$ cat config.mk
export PLATFORM = asap7
export DESIGN_NAME = mem_access_ctrl_flat
export DESIGN_NICKNAME = d
export VERILOG_FILES = /design/src/rtl/mem_access_ctrl_if.sv /design/src/rtl/mem_access_ctrl.sv /design/src/flat_wrapper.sv
export SDC_FILE = /design/constraint.sdc
export NUM_CORES = 1
export LEC_CHECK = 0
export ABC_AREA = 1
export BUFFER_PORTS_ARGS = -buffer_cell BUFx3_ASAP7_75t_R
export CORE_MARGIN = 0.75
export CORE_UTILIZATION = 35
export CORNER = BC
export CTS_BUF_LIST = BUFx4_ASAP7_75t_R BUFx8_ASAP7_75t_R BUFx16f_ASAP7_75t_R
export CTS_CLUSTER_SIZE = 20
export DETAILED_ROUTE_END_ITERATION = 7
export GPL_ROUTABILITY_DRIVEN = 0
export MAX_ROUTING_LAYER = M5
export PLACE_DENSITY_LB_ADDON = 0.15
export SLEW_MARGIN = 20
export SYNTH_ARGS = -nofsm -noshare
export SYNTH_HDL_FRONTEND = slang
export SYNTH_SLANG_ARGS = --single-unit
$ cat constraint.sdc
# times in ps, capacitances in fF
create_clock -name clk -period 500 [get_ports clk]
set_clock_uncertainty 20 [all_clocks]
set_input_delay 100 -clock clk [delete_from_list [all_inputs] [get_ports clk]]
set_output_delay 100 -clock clk [all_outputs]
set_load 1 [all_outputs]
$ cat src/rtl/mem_access_ctrl_if.sv
// Pipeline request/response handshake and data-memory bus
// seen from the access controller (master) and its environment (slave).
interface mem_access_ctrl_if #(
  parameter int DATA_WID = 32
);
  logic                req_valid;
  logic                req_ready;
  logic                req_write;
  logic [DATA_WID-1:0] req_addr;
  logic [DATA_WID-1:0] req_wdata;
  logic                resp_valid;
  logic                resp_ready;
  logic [DATA_WID-1:0] resp_data;
  logic                resp_error;
  logic [DATA_WID-1:0] mem_addr;
  logic [DATA_WID-1:0] mem_write_data;
  logic                mem_write_flag;
  logic                mem_read_flag;
  logic [DATA_WID-1:0] mem_valM;
  logic                mem_error;

  modport master (
    input  req_valid, req_write, req_addr, req_wdata,
    input  resp_ready, mem_valM, mem_error,
    output req_ready, resp_valid, resp_data, resp_error,
    output mem_addr, mem_write_data,
    output mem_write_flag, mem_read_flag
  );

  modport slave (
    output req_valid, req_write, req_addr, req_wdata,
    output resp_ready, mem_valM, mem_error,
    input  req_ready, resp_valid, resp_data, resp_error,
    input  mem_addr, mem_write_data,
    input  mem_write_flag, mem_read_flag
  );
endinterface

$ cat src/rtl/mem_access_ctrl.sv
// Memory-stage access controller: one load/store at a time,
// range trap before the memory, sticky address-error status.
module mem_access_ctrl #(
  parameter int DATA_WID    = 32,
  parameter int MAX_ADDR    = 10,
  parameter int MEM_LATENCY = 1
) (
  input  logic clk,
  input  logic rst_n,
  mem_access_ctrl_if.master bus,
  output logic stat_adr,
  output logic busy
);

  localparam int CW =
    (MEM_LATENCY > 1) ? $clog2(MEM_LATENCY) : 1;
  localparam logic [CW-1:0] CNT_INIT =
    CW'(MEM_LATENCY - 1);
  localparam logic [DATA_WID-1:0] MAX_A =
    DATA_WID'(MAX_ADDR);

  typedef enum logic [1:0] {
    IDLE,
    ACCESS,
    RESP
  } state_t;

  state_t              state_q, state_d;
  logic [DATA_WID-1:0] addr_q, addr_d;
  logic [DATA_WID-1:0] wdata_q, wdata_d;
  logic                write_q, write_d;
  logic [CW-1:0]       cnt_q, cnt_d;
  logic [DATA_WID-1:0] rdata_q, rdata_d;
  logic                err_q, err_d;
  logic                stat_q, stat_d;
  logic                accept;
  logic                in_access;

  assign in_access = (state_q == ACCESS);
  assign accept = bus.req_valid && bus.req_ready;

  assign bus.req_ready      = (state_q == IDLE) && !stat_q;
  assign bus.resp_valid     = (state_q == RESP);
  assign bus.resp_data      = rdata_q;
  assign bus.resp_error     = err_q;
  assign bus.mem_addr       = addr_q;
  assign bus.mem_write_data = wdata_q;
  assign bus.mem_write_flag = in_access && write_q;
  assign bus.mem_read_flag  = in_access && !write_q;
  assign stat_adr           = stat_q;
  assign busy               = (state_q != IDLE);

  always_comb begin
    state_d = state_q;
    addr_d  = addr_q;
    wdata_d = wdata_q;
    write_d = write_q;
    cnt_d   = cnt_q;
    rdata_d = rdata_q;
    err_d   = err_q;
    stat_d  = stat_q;
    unique case (state_q)
      IDLE: begin
        if (accept) begin
          addr_d  = bus.req_addr;
          wdata_d = bus.req_wdata;
          write_d = bus.req_write;
          rdata_d = '0;
          // Trap out-of-range before any flag is raised
          if (bus.req_addr > MAX_A) begin
            state_d = RESP;
            err_d   = 1'b1;
            stat_d  = 1'b1;
          end else begin
            state_d = ACCESS;
            cnt_d   = CNT_INIT;
            err_d   = 1'b0;
          end
        end
      end
      ACCESS: begin
        if (cnt_q == '0) begin
          state_d = RESP;
          err_d   = bus.mem_error;
          stat_d  = stat_q || bus.mem_error;
          if (write_q || bus.mem_error) rdata_d = '0;
          else                          rdata_d = bus.mem_valM;
        end else begin
          cnt_d = cnt_q - 1'b1;
        end
      end
      RESP: begin
        if (bus.resp_ready) state_d = IDLE;
      end
      default: state_d = IDLE;
    endcase
  end

  always_ff @(posedge clk) begin
    if (!rst_n) begin
      state_q <= IDLE;
      addr_q  <= '0;
      wdata_q <= '0;
      write_q <= 1'b0;
      cnt_q   <= '0;
      rdata_q <= '0;
      err_q   <= 1'b0;
      stat_q  <= 1'b0;
    end else begin
      state_q <= state_d;
      addr_q  <= addr_d;
      wdata_q <= wdata_d;
      write_q <= write_d;
      cnt_q   <= cnt_d;
      rdata_q <= rdata_d;
      err_q   <= err_d;
      stat_q  <= stat_d;
    end
  end

endmodule
$ cat src/flat_wrapper.sv
// flat-port wrapper written by rule: the top's interface ports become plain ports
module mem_access_ctrl_flat 
#(
  parameter int DATA_WID    = 32,
  parameter int MAX_ADDR    = 10,
  parameter int MEM_LATENCY = 1
)
  (clk, rst_n, stat_adr, busy, bus_req_valid, bus_req_write, bus_req_addr, bus_req_wdata, bus_resp_ready, bus_mem_valM, bus_mem_error, bus_req_ready, bus_resp_valid, bus_resp_data, bus_resp_error, bus_mem_addr, bus_mem_write_data, bus_mem_write_flag, bus_mem_read_flag);
  mem_access_ctrl_if #(.DATA_WID(DATA_WID)) bus_i ();
  input  logic clk;
  input  logic rst_n;
  output logic stat_adr;
  output logic busy;
  input wire logic [$bits(bus_i.req_valid)-1:0] bus_req_valid;
  input wire logic [$bits(bus_i.req_write)-1:0] bus_req_write;
  input wire logic [$bits(bus_i.req_addr)-1:0] bus_req_addr;
  input wire logic [$bits(bus_i.req_wdata)-1:0] bus_req_wdata;
  input wire logic [$bits(bus_i.resp_ready)-1:0] bus_resp_ready;
  input wire logic [$bits(bus_i.mem_valM)-1:0] bus_mem_valM;
  input wire logic [$bits(bus_i.mem_error)-1:0] bus_mem_error;
  output wire logic [$bits(bus_i.req_ready)-1:0] bus_req_ready;
  output wire logic [$bits(bus_i.resp_valid)-1:0] bus_resp_valid;
  output wire logic [$bits(bus_i.resp_data)-1:0] bus_resp_data;
  output wire logic [$bits(bus_i.resp_error)-1:0] bus_resp_error;
  output wire logic [$bits(bus_i.mem_addr)-1:0] bus_mem_addr;
  output wire logic [$bits(bus_i.mem_write_data)-1:0] bus_mem_write_data;
  output wire logic [$bits(bus_i.mem_write_flag)-1:0] bus_mem_write_flag;
  output wire logic [$bits(bus_i.mem_read_flag)-1:0] bus_mem_read_flag;
  assign bus_i.req_valid = bus_req_valid;
  assign bus_i.req_write = bus_req_write;
  assign bus_i.req_addr = bus_req_addr;
  assign bus_i.req_wdata = bus_req_wdata;
  assign bus_i.resp_ready = bus_resp_ready;
  assign bus_i.mem_valM = bus_mem_valM;
  assign bus_i.mem_error = bus_mem_error;
  assign bus_req_ready = bus_i.req_ready;
  assign bus_resp_valid = bus_i.resp_valid;
  assign bus_resp_data = bus_i.resp_data;
  assign bus_resp_error = bus_i.resp_error;
  assign bus_mem_addr = bus_i.mem_addr;
  assign bus_mem_write_data = bus_i.mem_write_data;
  assign bus_mem_write_flag = bus_i.mem_write_flag;
  assign bus_mem_read_flag = bus_i.mem_read_flag;
  mem_access_ctrl #(.DATA_WID(DATA_WID), .MAX_ADDR(MAX_ADDR), .MEM_LATENCY(MEM_LATENCY)) u_core (.clk(clk), .rst_n(rst_n), .bus(bus_i), .stat_adr(stat_adr), .busy(busy));
endmodule
==> results_dict.tcl, run 1 <==
set metrics [dict create \
    crit_top_cell "NOR2x2" \
    rr_startpoint "u_core.state_q[1]$_SDFFE_PN0P_" \
    powerDensity_mw_per_mm2 8777 \
    grt_setup_unrepaired "no" \
    grt-ovfl-total 0 \
    cts_root_buf "BUFx4" \
    drive_gt1_frac 0.5436 \
    initial_utilization 0.3590 \
    tightest_slew_ps 230.1 \
    fin_crit_ps 312.8 \
    slew_headroom 0.2811 \
    core-area_um2 178.6 \
    place_area_um2 81.66 \
    hp-class "flip-flop to flip-flop" \
    drc_errors 0 \
    clockBufferDepth 2 \
    final_area_um2 83.30 \
    hold_path_depth 1 \
    ys_types 24 \
    routedWlPerCell_um 1.767 \
    syn_area_per_cell_um2 0.1255 \
    place.detailed.hpwl_um 1026 \
    die-area_um2 226.1 \
    postCtsHoldBufs 0 \
    critical_path_class "flip-flop to flip-flop" \
    hold_end "u_core.stat_adr$_SDFFE_PN0P_" \
    grt_pass1_wl_um 2263 \
    cp_cell_sequence "NAND2x2 -> NOR2x2 -> AND2x4 -> NOR2x2 -> BUFx3 -> AO21x1 -> AND3x2" \
    seqPwrFrac 0.487 \
    synthesis.area_um2 64.12 \
    r2r_end "u_core.bus.resp_data[19]$_SDFFE_PN0P_" \
    pwr-share-clk 0.231 \
    first_pass_iters 2 \
    first_global_vias 4785 \
    clk_latency_ps 49 \
    cts_tree "done" \
    switching_power_uw 195.8 \
    required_ps 520 \
    cts-resized-gates 0 \
    ys_ff_latch 101 \
    io_pins 205 \
    worstPathArrival_ps 333 \
    vdd_ir_drop_max_mv 1.859 \
    max_freq_ghz 3.197 \
    final_hold_viol_count 0 \
    cts_buffers 9 \
    yosys_warnings 1 \
    rows 49 \
    grt_usage 0.1003 \
    crit_path_start_kind "flip-flop" \
    cpPeakStageDelay_ps 74 \
    p_int_uw 535.2 \
    clk_pin_slew_ps 22 \
    insertedDiodeCount 0 \
    yosysSeqAreaShare 0.4593 \
    cts_max_level 3 \
    die_h_um 15.04 \
    status "complete, no violations" \
    syn2layout_area_growth_pct 29.90 \
    routed_via_density 5.906 \
    cts_setup_buffers 0 \
    cp_max_fo 69 \
    end_kind "flip-flop" \
    dieWidth_um 15.04 \
    layout_common_cells "BUFx3, OA21x2, INVx1" \
    routed_wirelength_um 1408 \
    min-delay-start "u_core.stat_adr$_SDFFE_PN0P_" \
    portBuffers 204 \
    combPwrFrac 0.282 \
    grt_start_max_net_pins 99 \
    drtAntennaViolNets 0 \
    postSynthCellCount 511 \
    cp_slowest_cell "NOR2x2" \
    maxCapViolations 0 \
    vias 4707 \
    setup_tns_ps 0 \
    drv_slew 0 \
    leakagePower_nw 52.72 \
    syn-num-nets 613 \
    r2r_cells 7 \
    p_sw_frac 0.2678 \
    nNetsFinal 796 \
    period_share 0.6255 \
    layout_commonest_cell "BUFx3" \
    rrSetupSlack_ps 187 \
    drt_iter0_drc 105 \
    setup_viol 0 \
    nFillCells 920 \
    clkSinkCount 101 \
]
layout make-up:
cell class / count / area, um2 / area share
inverters: 106 / 4.651 / 0.05584
repair buffers: 207 / 18.17 / 0.2181
flip-flops and latches: 101 / 29.45 / 0.3536
multi-input cells: 269 / 26.54 / 0.3186
clock buffers: 12 / 1.371 / 0.01645
clock inverters: 4 / 0.2624 / 0.003151
well taps: 98 / 2.858 / 0.03431
worst max-delay path, delay by kind of cell, from the launching register on:
kind            cells  cell delay (ps)
compound gates      1               17
flops               1               54
buf+inv             1               40
simple gates        5              156
how the worst max path moves through the flow:
stage | start | end | depth (start not counted)
4_1_cts | u_core.state_q[1]$_SDFFE_PN0P_ | u_core.bus.resp_data[17]$_SDFFE_PN0P_ | 7
3_5_place_dp | bus_req_valid | u_core.bus.resp_data[19]$_SDFFE_PN0P_ | 6
3_3_place_gp | bus_req_valid | u_core.bus.resp_data[19]$_SDFFE_PN0P_ | 6
5_1_grt | u_core.state_q[1]$_SDFFE_PN0P_ | u_core.bus.resp_data[17]$_SDFFE_PN0P_ | 7
6_report | u_core.state_q[1]$_SDFFE_PN0P_ | u_core.bus.resp_data[19]$_SDFFE_PN0P_ | 7
2_1_floorplan | bus_req_valid | u_core.bus.resp_data[0]$_SDFFE_PN0P_ | 6
registers in the layout (all words and copies together) (netlist names):
name / cells
u_core.bus.resp_data: 32
u_core.state_q: 2
u_core.bus.resp_error: 1
u_core.bus.mem_addr: 32
u_core.stat_adr: 1
u_core.write_q: 1
u_core.bus.mem_write_data: 32
kinds of logic after synthesis:
logic type             count (synthesis)  synth area share
and+or+nand+nor                      100            0.1496
buffers and inverters                141            0.1269
AOI/OAI and AO/OA                    169            0.2642
DFF                                  101            0.4593
cell usage after synthesis:
cell type  number  area, um2
OA21x2        130      13.27
INVx1         105      4.593
DFFHQNx1      101      29.45
NAND2x1        38      3.324
AO21x1         31      2.712
AND3x2         20      2.041
NOR2x1         18      1.575
BUFx2          17      1.239
AND3x1         13      1.137
BUFx3          12      1.050
AOI21x1         6     0.6998
BUFx12f         3     0.7873
NAND3x1         3     0.4811
AND2x2          2     0.1750
BUFx6f          2     0.2916
NOR2x2          2     0.2916
AND2x4          1     0.1458
AND5x1          1     0.1166
AOI22x1         1     0.1458
BUFx4f          1     0.1166
INVx2           1    0.05832
NAND2x2         1     0.1458
NOR3x1          1     0.1604
OAI21x1         1     0.1166
through the flow:
stage | setup WS, ps | hold WS (ps) | power [mW] | cells | util
global placement | 150.3 | 19.11 | 0.5728 | 781 | 0.4572
CTS | 182.1 | 20.66 | 0.7372 | 797 | 0.4664
finish | 187.2 | 20.00 | 0.7311 | 797 | 0.4664
floorplan | 273.4 | 17.66 | 0.5008 | 511 | -
global route | 171.2 | 21.47 | 0.7565 | 797 | 0.4664
detailed placement | 145.5 | 19.79 | 0.5741 | 781 | 0.4572
metal layers:
layer,GRT usage,part of all wire,vias to the layer above,routed length (um)
M6,-,0,0,0
M4,0.03475,0.099,116,140
M1,-,-,1971,-
M2,0.1716,0.40,2332,570
M5,0.04262,0.073,0,103
M3,0.1335,0.42,288,594
M7,-,0,-,0
power groups by stage:
stage | registers, mW | logic, mW | clock network [mW]
3_5_place_dp | 0.368 | 0.206 | 0
6_report | 0.356 | 0.206 | 0.169
5_1_grt | 0.357 | 0.217 | 0.183
3_3_place_gp | 0.368 | 0.205 | 0
4_1_cts | 0.356 | 0.207 | 0.174
2_1_floorplan | 0.367 | 0.134 | 0
(Power assumes the default switching activity.)
==> run 2: changes to the inputs <==
==> constraint.sdc (replaced) <==
# times in ps, capacitances in fF
create_clock -name clk -period 280 [get_ports clk]
set_clock_uncertainty 20 [all_clocks]
set_input_delay 56 -clock clk [delete_from_list [all_inputs] [get_ports clk]]
set_output_delay 56 -clock clk [all_outputs]
set_load 1 [all_outputs]
==> run 2 against run 1 <==
  * Cell area increased by 7.5%
  * Die area stayed put
  * Hold slack worse by 14 ps
  * Highest routed layer unchanged
  * Non-clock buffer count increased by 72
==> results_dict.tcl, run 2 (synthesis gave the netlist of run 1 again) <==
set metrics [dict create \
    leakagePower_nw 57.07 \
    portBuffers 204 \
    seqPwrFrac 0.446 \
    cts_setup_buffers 0 \
    clockBufferDepth 2 \
    clkSinkCount 101 \
    end_kind "flip-flop" \
    cp_max_fo 58 \
    drive_gt1_frac 0.5863 \
    core-area_um2 178.6 \
    period_share 0.9133 \
    layout_common_cells "BUFx3, OA21x2, INVx1" \
    place_area_um2 82.36 \
    final_hold_viol_count 0 \
    critical_path_class "flip-flop to flip-flop" \
    fin_util 0.5014 \
    path_buf_inv 1 \
    place.detailed.hpwl_um 1079 \
    drv_slew 0 \
    holdWs_ps 5.827 \
    fin_crit_ps 255.7 \
    setup_tns_ps 0 \
    grt_pass1_wl_um 2367 \
    drt_iter0_drc 109 \
    setup_viol 0 \
    io_pins 205 \
    die_h_um 15.04 \
    nNetsFinal 868 \
    cts_max_level 3 \
    p_int_mw 1.053 \
    tightest_slew_ps 168.1 \
    first_global_vias 5172 \
    drc_errors 0 \
    dieWidth_um 15.04 \
    initial_utilization 0.3590 \
    cp_cell_sequence "NAND2x2 -> NOR2x2 -> AND2x4 -> BUFx3 -> OA21x2 -> OA21x2" \
    path_delay_family "flip-flops" \
    syn2layout_area_growth_pct 39.65 \
    grt_start_max_net_pins 59 \
    first_pass_iters 3 \
    required_ps 301 \
    postCtsHoldBufs 66 \
    cts-resized-gates 0 \
    worstPathArrival_ps 277 \
    layout_commonest_cell "BUFx3" \
    max_freq_ghz 3.911 \
    switching_power_uw 370.2 \
    maxCapViolations 0 \
    routedWlPerCell_um 1.705 \
    final_area_um2 89.55 \
    grt_usage 0.1053 \
    powerDensity_mw_per_mm2 15900 \
    vias 5115 \
    crit_top_cell "OA21x2" \
    cts_buffers 9 \
    routed_wirelength_um 1482 \
    insertedDiodeCount 0 \
    cts_root_buf "BUFx4" \
    rows 49 \
    grt-ovfl-total 0 \
    clk_pin_slew_ps 21 \
    vdd_ir_drop_max_mv 4.580 \
    grt_setup_unrepaired "no" \
    hp-class "input pin to flip-flop" \
    routed_via_density 5.886 \
    slew_headroom 0.4748 \
    cpPeakStageDelay_ps 54 \
    clk_latency_ps 48 \
    cp_slowest_cell "DFFHQNx1" \
    die-area_um2 226.1 \
    crit_path_start_kind "flip-flop" \
    combPwrFrac 0.273 \
    drtAntennaViolNets 0 \
    status "complete, no violations" \
    cts_tree "done" \
    p_sw_frac 0.2601 \
    pwr-share-clk 0.280 \
]
-- run 2: cell types whose count changed in the layout (fill, tap and decap cells not counted), sizes merged --
cell,previous run,this run
BUF,219,293
INV,110,108
-- run 2: final cells by class --
type,count,area (um2)
repair buffers,279,23.68
fillers,935,89.05
clock inverters,2,0.1458
well taps,98,2.858
clock buffers,14,2.231
flip-flops and latches,101,29.45
inverters,106,4.651
multi-input cells,269,26.54
-- run 2: worst min-delay path, cell delays in order --
cell and delay, ps:
BUFx3 10, INVx1 5, NAND2x1 9, AOI21x1 8
-- run 2: worst paths after layout --
| kind | endpoint | from | slack (ps) | cells after the start |
|---|---|---|---|---|
| worst max-delay path | u_core.bus.mem_write_data[28]$_SDFFE_PN0P_ | u_core.state_q[1]$_SDFFE_PN0P_ | 24 | 6 |
| worst max register to register | u_core.bus.mem_write_data[28]$_SDFFE_PN0P_ | u_core.state_q[1]$_SDFFE_PN0P_ | 24 | 6 |
| worst min register to register | u_core.stat_adr$_SDFFE_PN0P_ | u_core.stat_adr$_SDFFE_PN0P_ | 21 | 1 |
| worst min-delay path | u_core.state_q[1]$_SDFFE_PN0P_ | bus_resp_ready | 6 | 4 |
-- run 2: power groups by stage --
stage                     Combinational, mW  Clock [mW]  Sequential, mW
after CTS                             0.391       0.404           0.635
after floorplan                       0.240           0           0.655
after global routing                  0.408       0.419           0.638
after global placement                0.366           0           0.657
final                                 0.389       0.399           0.635
after detailed placement              0.368           0           0.656
-- run 2: routing by layer --
layer / up-vias / track usage / routed length (um)
M7: - / - / 0
M6: 0 / - / 0
M5: 0 / 0.03989 / 100
M4: 120 / 0.02882 / 114
M3: 297 / 0.1521 / 663
M2: 2583 / 0.1771 / 604
M1: 2115 / - / -
-- run 2: through the flow --
step	worst slack [ps]	power, mW	std cells
after floorplan	80.94	0.8942	511
after global placement	44.57	1.023	787
after detailed placement	42.79	1.025	787
after CTS	45.39	1.431	869
after global routing	24.47	1.465	869
final	24.28	1.423	869
==> run 3: changes to the inputs <==
--- a/config.mk
+++ b/config.mk
@@ -7,7 +7,7 @@
 export LEC_CHECK = 0
 export ABC_AREA = 1
 export BUFFER_PORTS_ARGS = -buffer_cell BUFx3_ASAP7_75t_R
-export CORE_MARGIN = 0.75
+export CORE_MARGIN = 1.5
 export CORE_UTILIZATION = 35
 export CORNER = BC
 export CTS_BUF_LIST = BUFx4_ASAP7_75t_R BUFx8_ASAP7_75t_R BUFx16f_ASAP7_75t_R
==> run 3 against run 2 <==
  * Power shrank 1.6%
  * Critical endpoint is now bus_mem_read_flag
  * Critical path type is now flip-flop to output port
  * Register-to-register slack improved by 30 ps
  * Worst setup slack better by 29 ps
==> results_dict.tcl, run 3 (synthesis gave the netlist of run 1 again) <==
set metrics [dict create \
    nNetsFinal 867 \
    fin_crit_ps 226.7 \
    core-area_um2 178.6 \
    vias 5132 \
    routed_via_density 5.912 \
    setup_viol 0 \
    cts_max_level 3 \
    place.detailed.hpwl_um 1246 \
    slew_headroom 0.6028 \
    drc_errors 0 \
    grt_usage 0.09462 \
    worstPathArrival_ps 151 \
    end_kind "output port" \
    maxCapViolations 0 \
    clockBufferDepth 2 \
    clk_latency_ps 48 \
    cts_setup_buffers 0 \
    final_hold_viol_count 0 \
    nFillCells 908 \
    clkSinkCount 101 \
    max_freq_ghz 4.411 \
    first_global_vias 5110 \
    layout_common_cells "BUFx3, OA21x2, INVx1" \
    clk_pin_slew_ps 24 \
    critical_path_class "flip-flop to output port" \
    hp-class "input pin to flip-flop" \
    io_pins 205 \
    insertedDiodeCount 0 \
    total_power_mw 1.400 \
    routedWlPerCell_um 1.906 \
    grt_pass1_wl_um 2569 \
    die-area_um2 273.4 \
    tightest_slew_ps 127.1 \
    syn2layout_area_growth_pct 39.38 \
    drv_slew 0 \
    cts-resized-gates 0 \
    drive_gt1_frac 0.5857 \
    grt-ovfl-total 0 \
    cts_tree "done" \
    powerDensity_mw_per_mm2 15660 \
    cts_buffers 9 \
    routed_wirelength_um 1654 \
    cp_max_fo 4 \
    die_h_um 16.54 \
    first_pass_iters 4 \
    cts_root_buf "BUFx4" \
    initial_utilization 0.3590 \
    required_ps 204 \
    drt_iter0_drc 83 \
    period_share 0.8096 \
    rows 49 \
    grt_setup_unrepaired "no" \
    status "complete, no violations" \
    drtAntennaViolNets 0 \
    vdd_ir_drop_max_mv 4.372 \
    rrSetupSlack_ps 54 \
    leakagePower_nw 56.92 \
    crit_path_start_kind "flip-flop" \
    layout_commonest_cell "BUFx3" \
    grt_start_max_net_pins 66 \
    portBuffers 204 \
    dieWidth_um 16.54 \
    setup_tns_ps 0 \
]
run 3: layout make-up:
cell class / instances / area (um2) / share of cell area
multi-input cells: 269 / 26.54 / 0.2969
well taps: 98 / 2.858 / 0.03197
clock buffers: 15 / 2.114 / 0.02365
repair buffers: 278 / 23.71 / 0.2653
inverters: 106 / 4.651 / 0.05204
clock inverters: 1 / 0.05832 / 0.0006525
flip-flops and latches: 101 / 29.45 / 0.3295
run 3: routing by layer:
layer  vias to the layer above  track usage  wire length [um]
M7                           -            -                 0
M6                           0            -                 0
M5                           0      0.03911               125
M4                         120      0.03671               162
M3                         315       0.1335               722
M2                        2584       0.1499               643
M1                        2113            -                 -
run 3: worst paths after layout:
check,start,to,cells after the start
worst min register to register,u_core.stat_adr$_SDFFE_PN0P_,u_core.stat_adr$_SDFFE_PN0P_,1
worst max-delay path,u_core.state_q[0]$_SDFFE_PN0P_,bus_mem_read_flag,3
worst max register to register,u_core.state_q[1]$_SDFFE_PN0P_,u_core.bus.mem_write_data[29]$_SDFFE_PN0P_,6
worst min-delay path,bus_mem_valM[3],u_core.bus.resp_data[3]$_SDFFE_PN0P_,3
run 3: metrics by stage:
| step | util | instances | instance area, um2 | setup slack (ps) | hold slack [ps] |
|---|---|---|---|---|---|
| floorplan | - | 511 | 64.12 | 80.94 | 17.66 |
| global placement | 0.4613 | 786 | 82.39 | 58.31 | 18.89 |
| detailed placement | 0.4613 | 786 | 82.39 | 53.69 | 18.71 |
| CTS | 0.5004 | 868 | 89.38 | 48.94 | 2.881 |
| global route | 0.5004 | 868 | 89.38 | 43.37 | 2.233 |
| finish | 0.5004 | 868 | 89.38 | 53.30 | 4.984 |
run 3: critical path: stages, from the launching register on:
cell and delay (ps):
DFFHQNx1 46, INVx1 18, AND3x1 23, BUFx3 14
run 3: report_power, final:
group | total, mW | leakage (nW) | switching, mW | internal, mW
combinational | 0.390 | 38.8 | 0.159 | 0.231
sequential | 0.636 | 16.3 | 0.0223 | 0.613
clock | 0.374 | 1.83 | 0.183 | 0.191
total | 1.40 | 56.9 | 0.365 | 1.04
run 3: what timing repair did:
item / in CTS / in global routing
hold buffers: 66 / 0
endpoints found under the setup margin: 0 / 0
endpoints found under the hold margin: 66 / 0
